--- config.mk ---
export PLATFORM = ihp-sg13g2
export DESIGN_NAME = conv_win_fetch
export DESIGN_NICKNAME = d
export VERILOG_FILES = /design/src/rtl/cnn_pkg.sv /design/src/rtl/conv_win_addr_gen.sv /design/src/rtl/conv_win_fetch.sv
export SDC_FILE = /design/constraint.sdc
export NUM_CORES = 1
export LEC_CHECK = 0
export BUFFER_PORTS_ARGS = -buffer_cell sg13g2_buf_4
export CAP_MARGIN = 15
export CORE_ASPECT_RATIO = 0.9
export CORE_UTILIZATION = 48
export CTS_CLUSTER_DIAMETER = 40
export DETAILED_ROUTE_END_ITERATION = 6
export PLACE_DENSITY = 0.79
export SETUP_SLACK_MARGIN = 0.1
export SYNTH_ARGS = -nofsm -noshare
export SYNTH_HDL_FRONTEND = slang
export SYNTH_SLANG_ARGS = --single-unit
--- constraint.sdc ---
create_clock -name clk -period 2.3 [get_ports clk]
set_clock_uncertainty 0.15 [all_clocks]
set_input_delay 0.46 -clock clk [delete_from_list [all_inputs] [get_ports clk]]
set_output_delay 0.46 -clock clk [all_outputs]
set_load 0.05 [all_outputs]
--- src/rtl/cnn_pkg.sv ---
// Shared defaults, FSM encoding and window-count constant for the conv window fetcher.
// WD normally comes from global.sv; a fallback keeps this slice self-contained.
`ifndef WD
`define WD 7
`endif

package cnn_pkg;
  localparam int IMG_W_DEF = 28;
  localparam int IMG_H_DEF = 28;
  localparam int K_DEF     = 3;
  localparam int DW        = `WD + 1;

`ifdef CONV_WIN_ZERO_PAD_EN
  localparam int NUM_WIN_DEF = IMG_W_DEF * IMG_H_DEF;
`else
  localparam int NUM_WIN_DEF = (IMG_W_DEF - K_DEF + 1) * (IMG_H_DEF - K_DEF + 1);
`endif

  localparam logic [2:0] ST_IDLE  = 3'd0;
  localparam logic [2:0] ST_FETCH = 3'd1;
  localparam logic [2:0] ST_CAPT  = 3'd2;
  localparam logic [2:0] ST_HOLD  = 3'd3;
  localparam logic [2:0] ST_DONE  = 3'd4;
endpackage

--- src/rtl/conv_win_addr_gen.sv ---
// Row/col/tap counters and ROM tap address for the window fetcher.
// CONV_WIN_ZERO_PAD_EN switches to a centred, one-pixel zero-padded grid.
module conv_win_addr_gen
  import cnn_pkg::*;
#(
  parameter int IMG_W = IMG_W_DEF,
  parameter int IMG_H = IMG_H_DEF,
  parameter int K     = K_DEF,
  parameter int TW    = $clog2(K*K)
) (
  input  logic          clk,
  input  logic          rstn,
  input  logic          clr,
  input  logic          tap_inc,
  input  logic          win_adv,
  output logic [TW-1:0] tap,
  output logic [4:0]    row,
  output logic [4:0]    col,
  output logic [11:0]   addr,
  output logic          oob,
  output logic          last_tap,
  output logic          last_win
);
  localparam int KW = $clog2(K+1);
`ifdef CONV_WIN_ZERO_PAD_EN
  localparam logic [4:0] ROW_MAX = 5'(IMG_H - 1);
  localparam logic [4:0] COL_MAX = 5'(IMG_W - 1);
`else
  localparam logic [4:0] ROW_MAX = 5'(IMG_H - K);
  localparam logic [4:0] COL_MAX = 5'(IMG_W - K);
`endif

  logic [KW-1:0] ti, tj;
  logic [11:0]   pr, pc;

  assign last_tap = (tap == TW'(K*K-1));
  assign last_win = (row == ROW_MAX) && (col == COL_MAX);

  always_ff @(posedge clk) begin
    if (!rstn || clr) begin
      tap <= '0;
      ti  <= '0;
      tj  <= '0;
      row <= '0;
      col <= '0;
    end else begin
      if (tap_inc) begin
        if (last_tap) begin
          tap <= '0;
          ti  <= '0;
          tj  <= '0;
        end else begin
          tap <= tap + 1'b1;
          if (tj == KW'(K-1)) begin
            tj <= '0;
            ti <= ti + 1'b1;
          end else begin
            tj <= tj + 1'b1;
          end
        end
      end
      if (win_adv) begin
        if (col == COL_MAX) begin
          col <= '0;
          row <= (row == ROW_MAX) ? 5'd0 : row + 5'd1;
        end else begin
          col <= col + 5'd1;
        end
      end
    end
  end

  always_comb begin
    pr = 12'(row) + 12'(ti);
    pc = 12'(col) + 12'(tj);
`ifdef CONV_WIN_ZERO_PAD_EN
    // pr/pc are pixel coordinates +1, so 0 and IMG+1 are the padding ring
    oob  = (pr == 12'd0) || (pr > 12'(IMG_H)) || (pc == 12'd0) || (pc > 12'(IMG_W));
    addr = (pr - 12'd1) * 12'(IMG_W) + pc - 12'd1;
`else
    oob  = 1'b0;
    addr = pr * 12'(IMG_W) + pc;
`endif
  end
endmodule

--- src/rtl/conv_win_fetch.sv ---
// Re-reads each KxK window from the image ROM and presents it on valid/ready.
// CONV_WIN_ZERO_PAD_EN enables the zero-padded IMG_H x IMG_W output grid.
module conv_win_fetch
  import cnn_pkg::*;
#(
  parameter int IMG_W = IMG_W_DEF,
  parameter int IMG_H = IMG_H_DEF,
  parameter int K     = K_DEF
) (
  input  logic              clk,
  input  logic              rstn,
  input  logic              start,
  output logic              cena,
  output logic [11:0]       aa,
  input  logic [DW-1:0]     qa,
  output logic              win_valid,
  input  logic              win_ready,
  output logic [K*K*DW-1:0] win_data,
  output logic [4:0]        win_row,
  output logic [4:0]        win_col,
  output logic              busy,
  output logic              done
);
  localparam int TW = $clog2(K*K);

  logic [2:0]    state;
  logic [TW-1:0] tap, rd_slot;
  logic [11:0]   addr;
  logic          oob, last_tap, last_win;
  logic          rd_vld, rd_oob;
  logic          fetch, hs;

  assign fetch = (state == ST_FETCH);
  assign hs    = (state == ST_HOLD) && win_valid && win_ready;
  assign cena  = !(fetch && !oob);
  assign aa    = fetch ? addr : 12'd0;
  assign busy  = (state == ST_FETCH) || (state == ST_CAPT) || (state == ST_HOLD);
  assign done  = (state == ST_DONE);

  conv_win_addr_gen #(.IMG_W(IMG_W), .IMG_H(IMG_H), .K(K), .TW(TW)) u_addr (
    .clk      (clk),
    .rstn     (rstn),
    .clr      ((state == ST_IDLE) && start),
    .tap_inc  (fetch),
    .win_adv  (hs),
    .tap      (tap),
    .row      (win_row),
    .col      (win_col),
    .addr     (addr),
    .oob      (oob),
    .last_tap (last_tap),
    .last_win (last_win)
  );

  always_ff @(posedge clk) begin
    if (!rstn) begin
      state     <= ST_IDLE;
      win_valid <= 1'b0;
      win_data  <= '0;
      rd_vld    <= 1'b0;
      rd_slot   <= '0;
      rd_oob    <= 1'b0;
    end else begin
      // ROM data lags the issued tap by one cycle; track which slot it belongs to
      rd_vld  <= fetch;
      rd_slot <= tap;
      rd_oob  <= oob;
      for (int s = 0; s < K*K; s++)
        if (rd_vld && rd_slot == TW'(s))
          win_data[s*DW +: DW] <= rd_oob ? '0 : qa;
      case (state)
        ST_IDLE:  if (start) state <= ST_FETCH;
        ST_FETCH: if (last_tap) state <= ST_CAPT;
        ST_CAPT: begin
          state     <= ST_HOLD;
          win_valid <= 1'b1;
        end
        ST_HOLD: if (win_valid && win_ready) begin
          win_valid <= 1'b0;
          state     <= last_win ? ST_DONE : ST_FETCH;
        end
        ST_DONE:  state <= ST_IDLE;
        default:  state <= ST_IDLE;
      endcase
    end
  end
endmodule

==> metrics.csv, run 1 <==
metric,value,unit
Die Span X,188.1,um
share of cells above drive strength 1,0.2033,
status,"finished, violations left",
Tcrit/Tclk final,1.037,
pre-CTS WS,0.08739,ns
grt total ovfl,0,
failing checks,"max-fanout violations, negative setup slack",
fmax,419.3,MHz
Hold Crit Class,flip-flop to flip-flop,
post-DP HPWL,16000,um
reg2reg path depth,9,
"Max FO, Critical Path",7,
First-pass DRT Iterations,4,
fin area,13520,sq um
Clock H-tree levels,4,
Min-Delay Startpoint,u_addr.tap[3]$_SDFFE_PP0P_,
Seq cells post-synth,99,
Clock Tree Root,buf_8,
Power Density,301.2,nW/um^2
Synth area leader,dfrbpq_1,
Area growth syn-to-layout,33.48,%
starting DRC count in detailed routing,380,
wire per inst,25.07,um
largest net degree at the start of global routing,17,
Diodes inserted,0,
DR WL Metal4,852,um
Routed Antenna Nets,0,
I/O pins,110,
setup tns final,-0.2464,ns
critical path arrival,1.77,ns
worst reg2reg path startpoint,u_addr.col[1]$_SDFFE_PP0P_,
max-cap violations,0,
count of final hold-check violations,0,
Startpoint Class,flip-flop,
wl on Metal2,11760,um
R2R Setup Slk,0.60,ns
first-pass GRT wire length,33180,um
Final setup viols,4,
Placer Congestion,0.5246,
hold-fix buffers at CTS,0,
normalized max-slew margin,0.7931,
final routed DRC violation total,0,
via count,4752,
# port buffers,107,
vias in the first global route,4786,
worst slew pin tran,0.5188,ns
total CTS buffers,17,
GRT Util Overall,0.08741,
CP Capture Type,output pin,
Final WS setup,-0.08480,ns
die area,32510,sq um
CTS tree,done,
Bufs on Longest Clock Path,2,
fin. max-slew vios,0,
clock transition at the registers of the reported paths,0.03,ns
number of well taps,0,
"Cell Area, Synth",10130,sq um
CP Data Required Time,1.69,ns
Crit Path Class,flip-flop to output pin,
row count,36,
fin util,0.6509,
r2r endpoint,u_addr.row[4]$_SDFFE_PP0P_,
antenna violations before repair,0,
max-fanout violation count,1,
dpl cell area,12230,sq um
syn_area_per_cell,17.34,sq um
Period minus WS final,2.385,ns
Hold Crit Endpoint,rd_slot[3]$_SDFF_PN0_,
cells after synthesis,584,
Die Ht,172.8,um
routed wire length,21460,um
post-synth cell types,35,
post-synthesis sequential area ratio,0.4789,
Yosys top cell area share,0.4789,
final net count,857,
WHS Path Cells,1,
core box area,20770,sq um
worst vdd ir,4211,uV
Sink Count,99,
initial core utilization,0.4876,
post-DR vias/cell,5.551,
Metal3 WL,8841,um
RSZ-0062 raised after global routing,yes,
WHS,0.1608,ns
number of synthesis warnings,1,
P_leak,555.7,nW
synth top area cells,"dfrbpq_1 48%, mux2_1 13%, and2_1 7.7%, nor2_1 3.2%, buf_1 3.0%",
worst skew pair latency,0.30,ns
-- critical path: stages, from the launching register on --
cell      delay (ns)
dfrbpq_2        0.23
buf_1           0.10
buf_8           0.09
and3_2          0.16
nor2_1          0.04
a21oi_1         0.09
or3_1           0.11
nand3_1         0.12
nor3_2          0.14
buf_1           0.11
nand2_2         0.05
mux2_1          0.15
buf_8           0.09
-- cells in the mapped netlist, drive strengths merged --
| cell type | instances |
|---|---|
| tielo | 1 |
| nand3b | 2 |
| nor2b | 11 |
| a21oi | 28 |
| inv | 15 |
| nor4 | 10 |
| tiehi | 1 |
| and2 | 86 |
| a22oi | 5 |
| xnor2 | 17 |
| or3 | 1 |
| nand3 | 14 |
| a221oi | 7 |
| or4 | 2 |
| nor2 | 45 |
| buf | 58 |
| o21ai | 21 |
| nor3 | 15 |
| nand4 | 6 |
| a21o | 8 |
| and3 | 7 |
| xor2 | 7 |
| or2 | 6 |
| dfrbpq | 99 |
| mux2 | 74 |
| nand2 | 32 |
| nand2b | 6 |
-- cell families (layout without fill, tap and decap cells) --
group / Yosys count / in the layout / share of synthesized area
DFF: 99 / 99 / 0.4789
and+or+nand+nor: 243 / 243 / 0.2153
other: 2 / 101 / 0.001433
xor gates and xnor gates: 24 / 24 / 0.03440
muxes: 74 / 74 / 0.1326
AOI/OAI and AO/OA: 69 / 69 / 0.07039
buffers and inverters: 73 / 246 / 0.06700
-- per-layer routing --
metal,GRT usage,part of all wire,vias to the layer above
Metal5,0,0,-
Metal2,0.2295,0.55,2116
Metal3,0.1307,0.41,167
Metal1,-,-,2469
Metal4,0.0006811,0.040,0
-- layout make-up --
type,count,area (sq um)
inverter,15,85.28
clock inverter,13,70.76
multi-input combinational,410,4641
fill,1007,7252
clock buffer,17,749.3
tie,101,733.0
sequential,99,4866
timing repair buffer,201,2373
-- where the power goes --
group          switching, W  internal (W)
sequential       0.00000607       0.00235
combinational     0.0000979     0.0000432
clock              0.000519       0.00106
-- layout by cell type, fill, tap and decap left out, drive strengths merged --
master,count
or4,2
dfrbpq,99
buf,218
nand2,32
xor2,7
o21ai,21
or2,6
a22oi,5
mux2,74
and3,7
and2,86
nand3b,2
nand2b,6
xnor2,17
a21oi,28
nand4,6
tielo,2
nor3,15
nor2,45
nor4,10
or3,1
a21o,8
tiehi,99
inv,28
nand3,14
nor2b,11
a221oi,7
-- how the worst max path moves through the flow --
stage | start | to | cells after the start
final | u_addr.row[1]$_SDFFE_PP0P_ | aa[8] | 12
after global routing | u_addr.col[1]$_SDFFE_PP0P_ | aa[9] | 9
after CTS | u_addr.row[0]$_SDFFE_PP0P_ | aa[9] | 10
after detailed placement | u_addr.ti[0]$_SDFFE_PP0P_ | aa[9] | 11
after global placement | u_addr.ti[0]$_SDFFE_PP0P_ | aa[7] | 10
after floorplan | u_addr.row[0]$_SDFFE_PP0P_ | aa[7] | 9
-- per-stage QoR --
stage | power (W) | cells
after detailed placement | 0.002510 | 790
final | 0.004071 | 856
after global placement | 0.002507 | 790
after floorplan | 0.002463 | 683
after CTS | 0.004092 | 837
after global routing | 0.004172 | 856
-- state kept, by name, summed over array words and instances, names as in the netlist --
signal / flops
state: 3
u_addr.tj: 2
u_addr.tap: 4
u_addr.row: 5
rd_vld: 1
u_addr.col: 5
win_valid: 1
rd_slot: 4
u_addr.ti: 2
win_data: 72
-- repair_timing --
action / in CTS / in global routing
pin swaps: 17 / 23
resized for setup: 35 / 13
setup endpoints to repair: 6 / 6
setup buffers: 17 / 19
(Power assumes the default switching activity.)
==> run 2, diff against run 1 <==
Settings changed: SKIP_LAST_GASP set to 1.
==> run 2 against run 1 <==
Net effect:
- the flow still finishes with violations (max-fanout violations, negative setup slack)
- cell area hardly changed
- die area stayed put
- clock-buffer cell count stayed put
- non-clock buffer count stayed put
- critical path depth stayed put
- via count is 0.36% lower
- worst hold slack worse by 0.00092 ns
- maximum frequency hardly changed
- routed wire length hardly changed
- cell count stayed put
- critical path type unchanged
- critical endpoint unchanged
==> metrics.csv, run 2 (same netlist as run 1, synthesis figures left out) <==
metric,value,unit,change
fin. max-slew vios,0,,unchanged
fmax,419.4,MHz,was 419.3 MHz
CP Data Required Time,1.69,ns,about the same
GRT Util Overall,0.08741,,unchanged
final routed DRC violation total,0,,unchanged
normalized max-slew margin,0.7881,,was 0.7931
placed insts,790,,unchanged
clock transition at the registers of the reported paths,0.03,ns,about the same
status,"finished, violations left",,unchanged
total CTS buffers,17,,unchanged
Placer Congestion,0.5246,,unchanged
antenna violations before repair,0,,unchanged
grt total ovfl,0,,unchanged
post-DP HPWL,16000,um,unchanged
Diodes inserted,0,,unchanged
share of cells above drive strength 1,0.2009,,was 0.2033
first-pass GRT wire length,33180,um,unchanged
Clock Tree Root,buf_8,,unchanged
max-cap violations,0,,unchanged
wire per inst,25.04,um,was 25.07 um
RSZ-0062 raised after global routing,yes,,unchanged
largest net degree at the start of global routing,17,,unchanged
First-pass DRT Iterations,4,,unchanged
fillers,1007,,unchanged
CTS tree,done,,unchanged
via count,4735,,"was 4,752"
Largest register FFs,72,,unchanged
Metal3 WL,8765,um,was 8841 um
starting DRC count in detailed routing,375,,was 380
failing checks,"max-fanout violations, negative setup slack",,unchanged
largest registers,"win_data (72), u_addr.col (5), u_addr.row (5)",,unchanged
wl on Metal2,11720,um,"was 11,760 um"
Final setup viols,4,,unchanged
WHS,0.1599,ns,was 0.1608 ns
"commonest cells after routing, fill and taps aside","106 x buf_4, 99 x tiehi, 90 x dfrbpq_1",,unchanged
top sig layer,Metal5,,was Metal4
fin util,0.6506,,was 0.6509
CP Capture Type,output pin,,unchanged
P_leak,556.0,nW,was 555.7 nW
post-DR vias/cell,5.532,,was 5.551
setup tns final,-0.2308,ns,was -0.2464 ns
I/O pins,110,,unchanged
count of final hold-check violations,0,,unchanged
worst vdd ir,4207,uV,was 4211 uV
routed wire length,21440,um,"was 21,460 um"
Die Span X,188.1,um,unchanged
Final WS setup,-0.08412,ns,was -0.08480 ns
# port buffers,107,,unchanged
Sink Count,99,,unchanged
max-fanout violation count,1,,unchanged
critical path arrival,1.77,ns,about the same
Period minus WS final,2.384,ns,was 2.385 ns
Area growth syn-to-layout,33.43,%,was 33.48%
DR WL Metal4,915,um,was 852 um
final net count,857,,unchanged
worst slew pin tran,0.5314,ns,was 0.5188 ns
Startpoint Class,flip-flop,,unchanged
Die Ht,172.8,um,unchanged
number of well taps,0,,unchanged
core box area,20770,sq um,unchanged
Power Density,301.2,nW/um^2,about the same
row count,36,,unchanged
Post-Layout Cell Count,856,,unchanged
"Most flops, register",win_data,,unchanged
Bufs on Longest Clock Path,2,,unchanged
Clock H-tree levels,4,,unchanged
pre-CTS WS,0.08739,ns,unchanged
die area,32510,sq um,unchanged
worst skew pair latency,0.30,ns,about the same
"commonest non-fill, non-tap cell in the layout",buf_4,,unchanged
Hold Crit Class,flip-flop to flip-flop,,unchanged
Crit Path Class,flip-flop to output pin,,unchanged
Routed Antenna Nets,0,,unchanged
vias in the first global route,4786,,unchanged
Tcrit/Tclk final,1.037,,about the same
"Max FO, Critical Path",7,,unchanged
initial core utilization,0.4876,,unchanged
run 2: what timing repair did:
item                                    CTS  global route
endpoints found under the setup margin    6             6
setup buffers                            17            19
hold buffers                              0             0
pin swaps                                17            23
hold endpoints to repair                  0             0
resized for setup                        35            11
run 2: critical path, stage by stage (launching register included):
cell	delay, ns
dfrbpq_2	0.22
buf_1	0.10
buf_8	0.08
and3_2	0.16
nor2_1	0.04
a21oi_1	0.09
or3_1	0.11
nand3_1	0.12
nor3_2	0.14
buf_1	0.11
nand2_2	0.05
mux2_1	0.15
buf_8	0.09
run 2: per-layer routing:
metal   up-vias  global-route usage
Metal1     2471                   -
Metal5        -                   0
Metal3      156              0.1307
Metal4        2           0.0006811
Metal2     2106              0.2295
run 2: through the flow:
stage	cell area (sq um)	total power, W
global placement	12230	0.002507
floorplan	10850	0.002463
detailed placement	12230	0.002510
finish	13510	0.004070
global route	13510	0.004172
CTS	13330	0.004092
run 2: cell type report:
| cell class | count | area (sq um) | share of cell area |
|---|---|---|---|
| Sequential cell | 99 | 4866 | 0.3601 |
| Multi-Input combinational cell | 410 | 4638 | 0.3432 |
| Timing Repair Buffer | 201 | 2371 | 0.1755 |
| Clock buffer | 17 | 749.3 | 0.05545 |
| Tie cell | 101 | 733.0 | 0.05424 |
| Inverter | 15 | 85.28 | 0.006310 |
| Clock inverter | 13 | 70.76 | 0.005236 |
run 2: path summary, 6_finish.rpt:
path | from | endpoint | slack (ns) | cells past startpoint
hold / removal | u_addr.tap[3]$_SDFFE_PP0P_ | rd_slot[3]$_SDFF_PN0_ | 0.16 | 1
hold reg to reg | u_addr.tap[3]$_SDFFE_PP0P_ | rd_slot[3]$_SDFF_PN0_ | 0.16 | 1
setup / recovery | u_addr.row[1]$_SDFFE_PP0P_ | aa[8] | -0.08 | 12
setup reg to reg | u_addr.col[1]$_SDFFE_PP0P_ | u_addr.row[4]$_SDFFE_PP0P_ | 0.63 | 9
run 2: report_power, final:
group          switching [W]  internal (W)  total [W]
registers         0.00000608       0.00235    0.00235
clock network       0.000518       0.00106    0.00158
logic              0.0000978     0.0000432   0.000141
total               0.000622       0.00345    0.00407
==> run 3, diff against run 2 <==
Settings changed: CORE_MARGIN set to 25.
==> run 3 against run 2 <==
Net effect:
- flip-flop and latch count stayed put
- first-iteration DRC count is 6.1% higher
- the run still ends with max-fanout violations, negative setup slack unresolved
- highest routed layer unchanged
- maximum frequency is 0.41% lower
- largest cell class unchanged
- critical path type unchanged
==> metrics.csv, run 3 (same netlist as run 1, synthesis figures left out) <==
metric,value,unit,change
fmax,417.7,MHz,was 419.4 MHz
normalized max-slew margin,0.8009,,was 0.7881
final routed DRC violation total,0,,unchanged
Die Span X,203.1,um,was 188.1 um
Tcrit/Tclk final,1.041,,was 1.037
largest net degree at the start of global routing,17,,unchanged
dpl cell area,12250,sq um,"was 12,230 sq um"
antenna violations before repair,0,,unchanged
"commonest non-fill, non-tap cell in the layout",buf_4,,unchanged
worst skew pair latency,0.30,ns,about the same
GRT Util Overall,0.07878,,was 0.08741
"commonest cells after routing, fill and taps aside","104 x buf_4, 99 x tiehi, 92 x dfrbpq_1",,"was 106 x buf_4, 99 x tiehi, 90 x dfrbpq_1"
total CTS buffers,17,,unchanged
grt total ovfl,0,,unchanged
setup tns final,-0.3347,ns,was -0.2308 ns
max-cap violations,0,,unchanged
die area,38150,sq um,"was 32,510 sq um"
CTS tree,done,,unchanged
critical path arrival,1.78,ns,was 1.77 ns
Bufs on Longest Clock Path,2,,unchanged
core box area,20770,sq um,unchanged
wl on Metal2,12090,um,"was 11,720 um"
count of final hold-check violations,0,,unchanged
Startpoint Class,flip-flop,,unchanged
status,"finished, violations left",,unchanged
top sig layer,Metal5,,unchanged
Area growth syn-to-layout,33.38,%,was 33.43%
row count,36,,unchanged
fin area,13510,sq um,about the same
DR WL Metal4,971,um,was 915 um
Diodes inserted,0,,unchanged
Routed Antenna Nets,0,,unchanged
post-DR vias/cell,5.650,,was 5.532
vias in the first global route,4814,,"was 4,786"
Tot Pwr,0.004094,W,was 0.004070 W
via count,4825,,"was 4,735"
fin. max-slew vios,0,,unchanged
number of well taps,0,,unchanged
CP Capture Type,output pin,,unchanged
post-DP HPWL,17140,um,"was 16,000 um"
P_leak,558.8,nW,was 556.0 nW
Hold Crit Class,flip-flop to flip-flop,,unchanged
max-fanout violation count,1,,unchanged
First-pass DRT Iterations,5,,was 4
"Max FO, Critical Path",7,,unchanged
RSZ-0062 raised after global routing,yes,,unchanged
I/O pins,110,,unchanged
clock transition at the registers of the reported paths,0.03,ns,about the same
Largest register FFs,72,,unchanged
starting DRC count in detailed routing,398,,was 375
worst vdd ir,6052,uV,was 4207 uV
"Most flops, register",win_data,,unchanged
failing checks,"max-fanout violations, negative setup slack",,unchanged
Clock Tree Root,buf_8,,unchanged
routed wire length,22450,um,"was 21,440 um"
first-pass GRT wire length,34590,um,"was 33,180 um"
Sink Count,99,,unchanged
Metal3 WL,9385,um,was 8765 um
# port buffers,107,,unchanged
Die Ht,187.8,um,was 172.8 um
Crit Path Class,flip-flop to output pin,,unchanged
Placer Congestion,0.5350,,was 0.5246
initial core utilization,0.4876,,unchanged
Clock H-tree levels,4,,unchanged
wire per inst,26.29,um,was 25.04 um
Power Density,303.1,nW/um^2,was 301.2 nW/um^2
final net count,855,,was 857
Final setup viols,5,,was 4
largest registers,"win_data (72), u_addr.col (5), u_addr.row (5)",,unchanged
share of cells above drive strength 1,0.1967,,was 0.2009
CP Data Required Time,1.69,ns,about the same
Final WS setup,-0.09404,ns,was -0.08412 ns
Period minus WS final,2.394,ns,was 2.384 ns
worst slew pin tran,0.4992,ns,was 0.5314 ns
-- run 3: power by group --
group	switching (W)	internal, W	total [W]
sequential	0.00000612	0.00235	0.00235
clock	0.000539	0.00106	0.00160
combinational	0.000101	0.0000434	0.000144
total	0.000646	0.00345	0.00409
-- run 3: final timing paths --
check | from | to | slack, ns | cells after the start
worst max-delay path | u_addr.row[1]$_SDFFE_PP0P_ | aa[9] | -0.09 | 11
worst min-delay path | u_addr.tap[3]$_SDFFE_PP0P_ | rd_slot[3]$_SDFF_PN0_ | 0.16 | 1
worst max register to register | u_addr.col[0]$_SDFFE_PP0P_ | u_addr.row[4]$_SDFFE_PP0P_ | 0.62 | 8
worst min register to register | u_addr.tap[3]$_SDFFE_PP0P_ | rd_slot[3]$_SDFF_PN0_ | 0.16 | 1
-- run 3: worst max-delay path, cell delays in order (launching register included) --
cell and delay, ns:
dfrbpq_2 0.21, buf_2 0.09, xor2_1 0.13, buf_1 0.12
nand3_1 0.06, a21oi_1 0.07, nor4_2 0.18, a21oi_2 0.12
nor3_2 0.14, nand4_1 0.13, o21ai_1 0.07, buf_4 0.15
-- run 3: repair_timing --
| action | in CTS | in global routing |
|---|---|---|
| setup endpoints to repair | 6 | 6 |
| setup buffers | 20 | 11 |
| pin swaps | 17 | 11 |
| resized for setup | 35 | 10 |
| hold buffers | 0 | 0 |
-- run 3: stage by stage --
step             util  hold WS, ns  cells  setup WS (ns)
2_1_floorplan       -       0.1362    683         0.1193
3_3_place_gp   0.5900       0.1499    793         0.1603
3_5_place_dp   0.5900       0.1565    793        0.03947
4_1_cts        0.6439       0.1728    843       -0.05056
5_1_grt        0.6503       0.1862    854        -0.2555
6_report       0.6503       0.1644    854       -0.09404
-- run 3: cell type report --
type	count	area, sq um
Clock buffer	17	749.3
Sequential cell	99	4863
Inverter	15	81.65
Tie cell	101	733.0
Timing Repair Buffer	199	2357
Clock inverter	13	70.76
Multi-Input combinational cell	410	4654
Fill cell	990	7263
-- run 3: per-layer routing --
layer,up-vias,GRT usage
Metal1,2467,-
Metal2,2179,0.2066
Metal3,177,0.1178
Metal4,2,0.0004567
Metal5,-,0
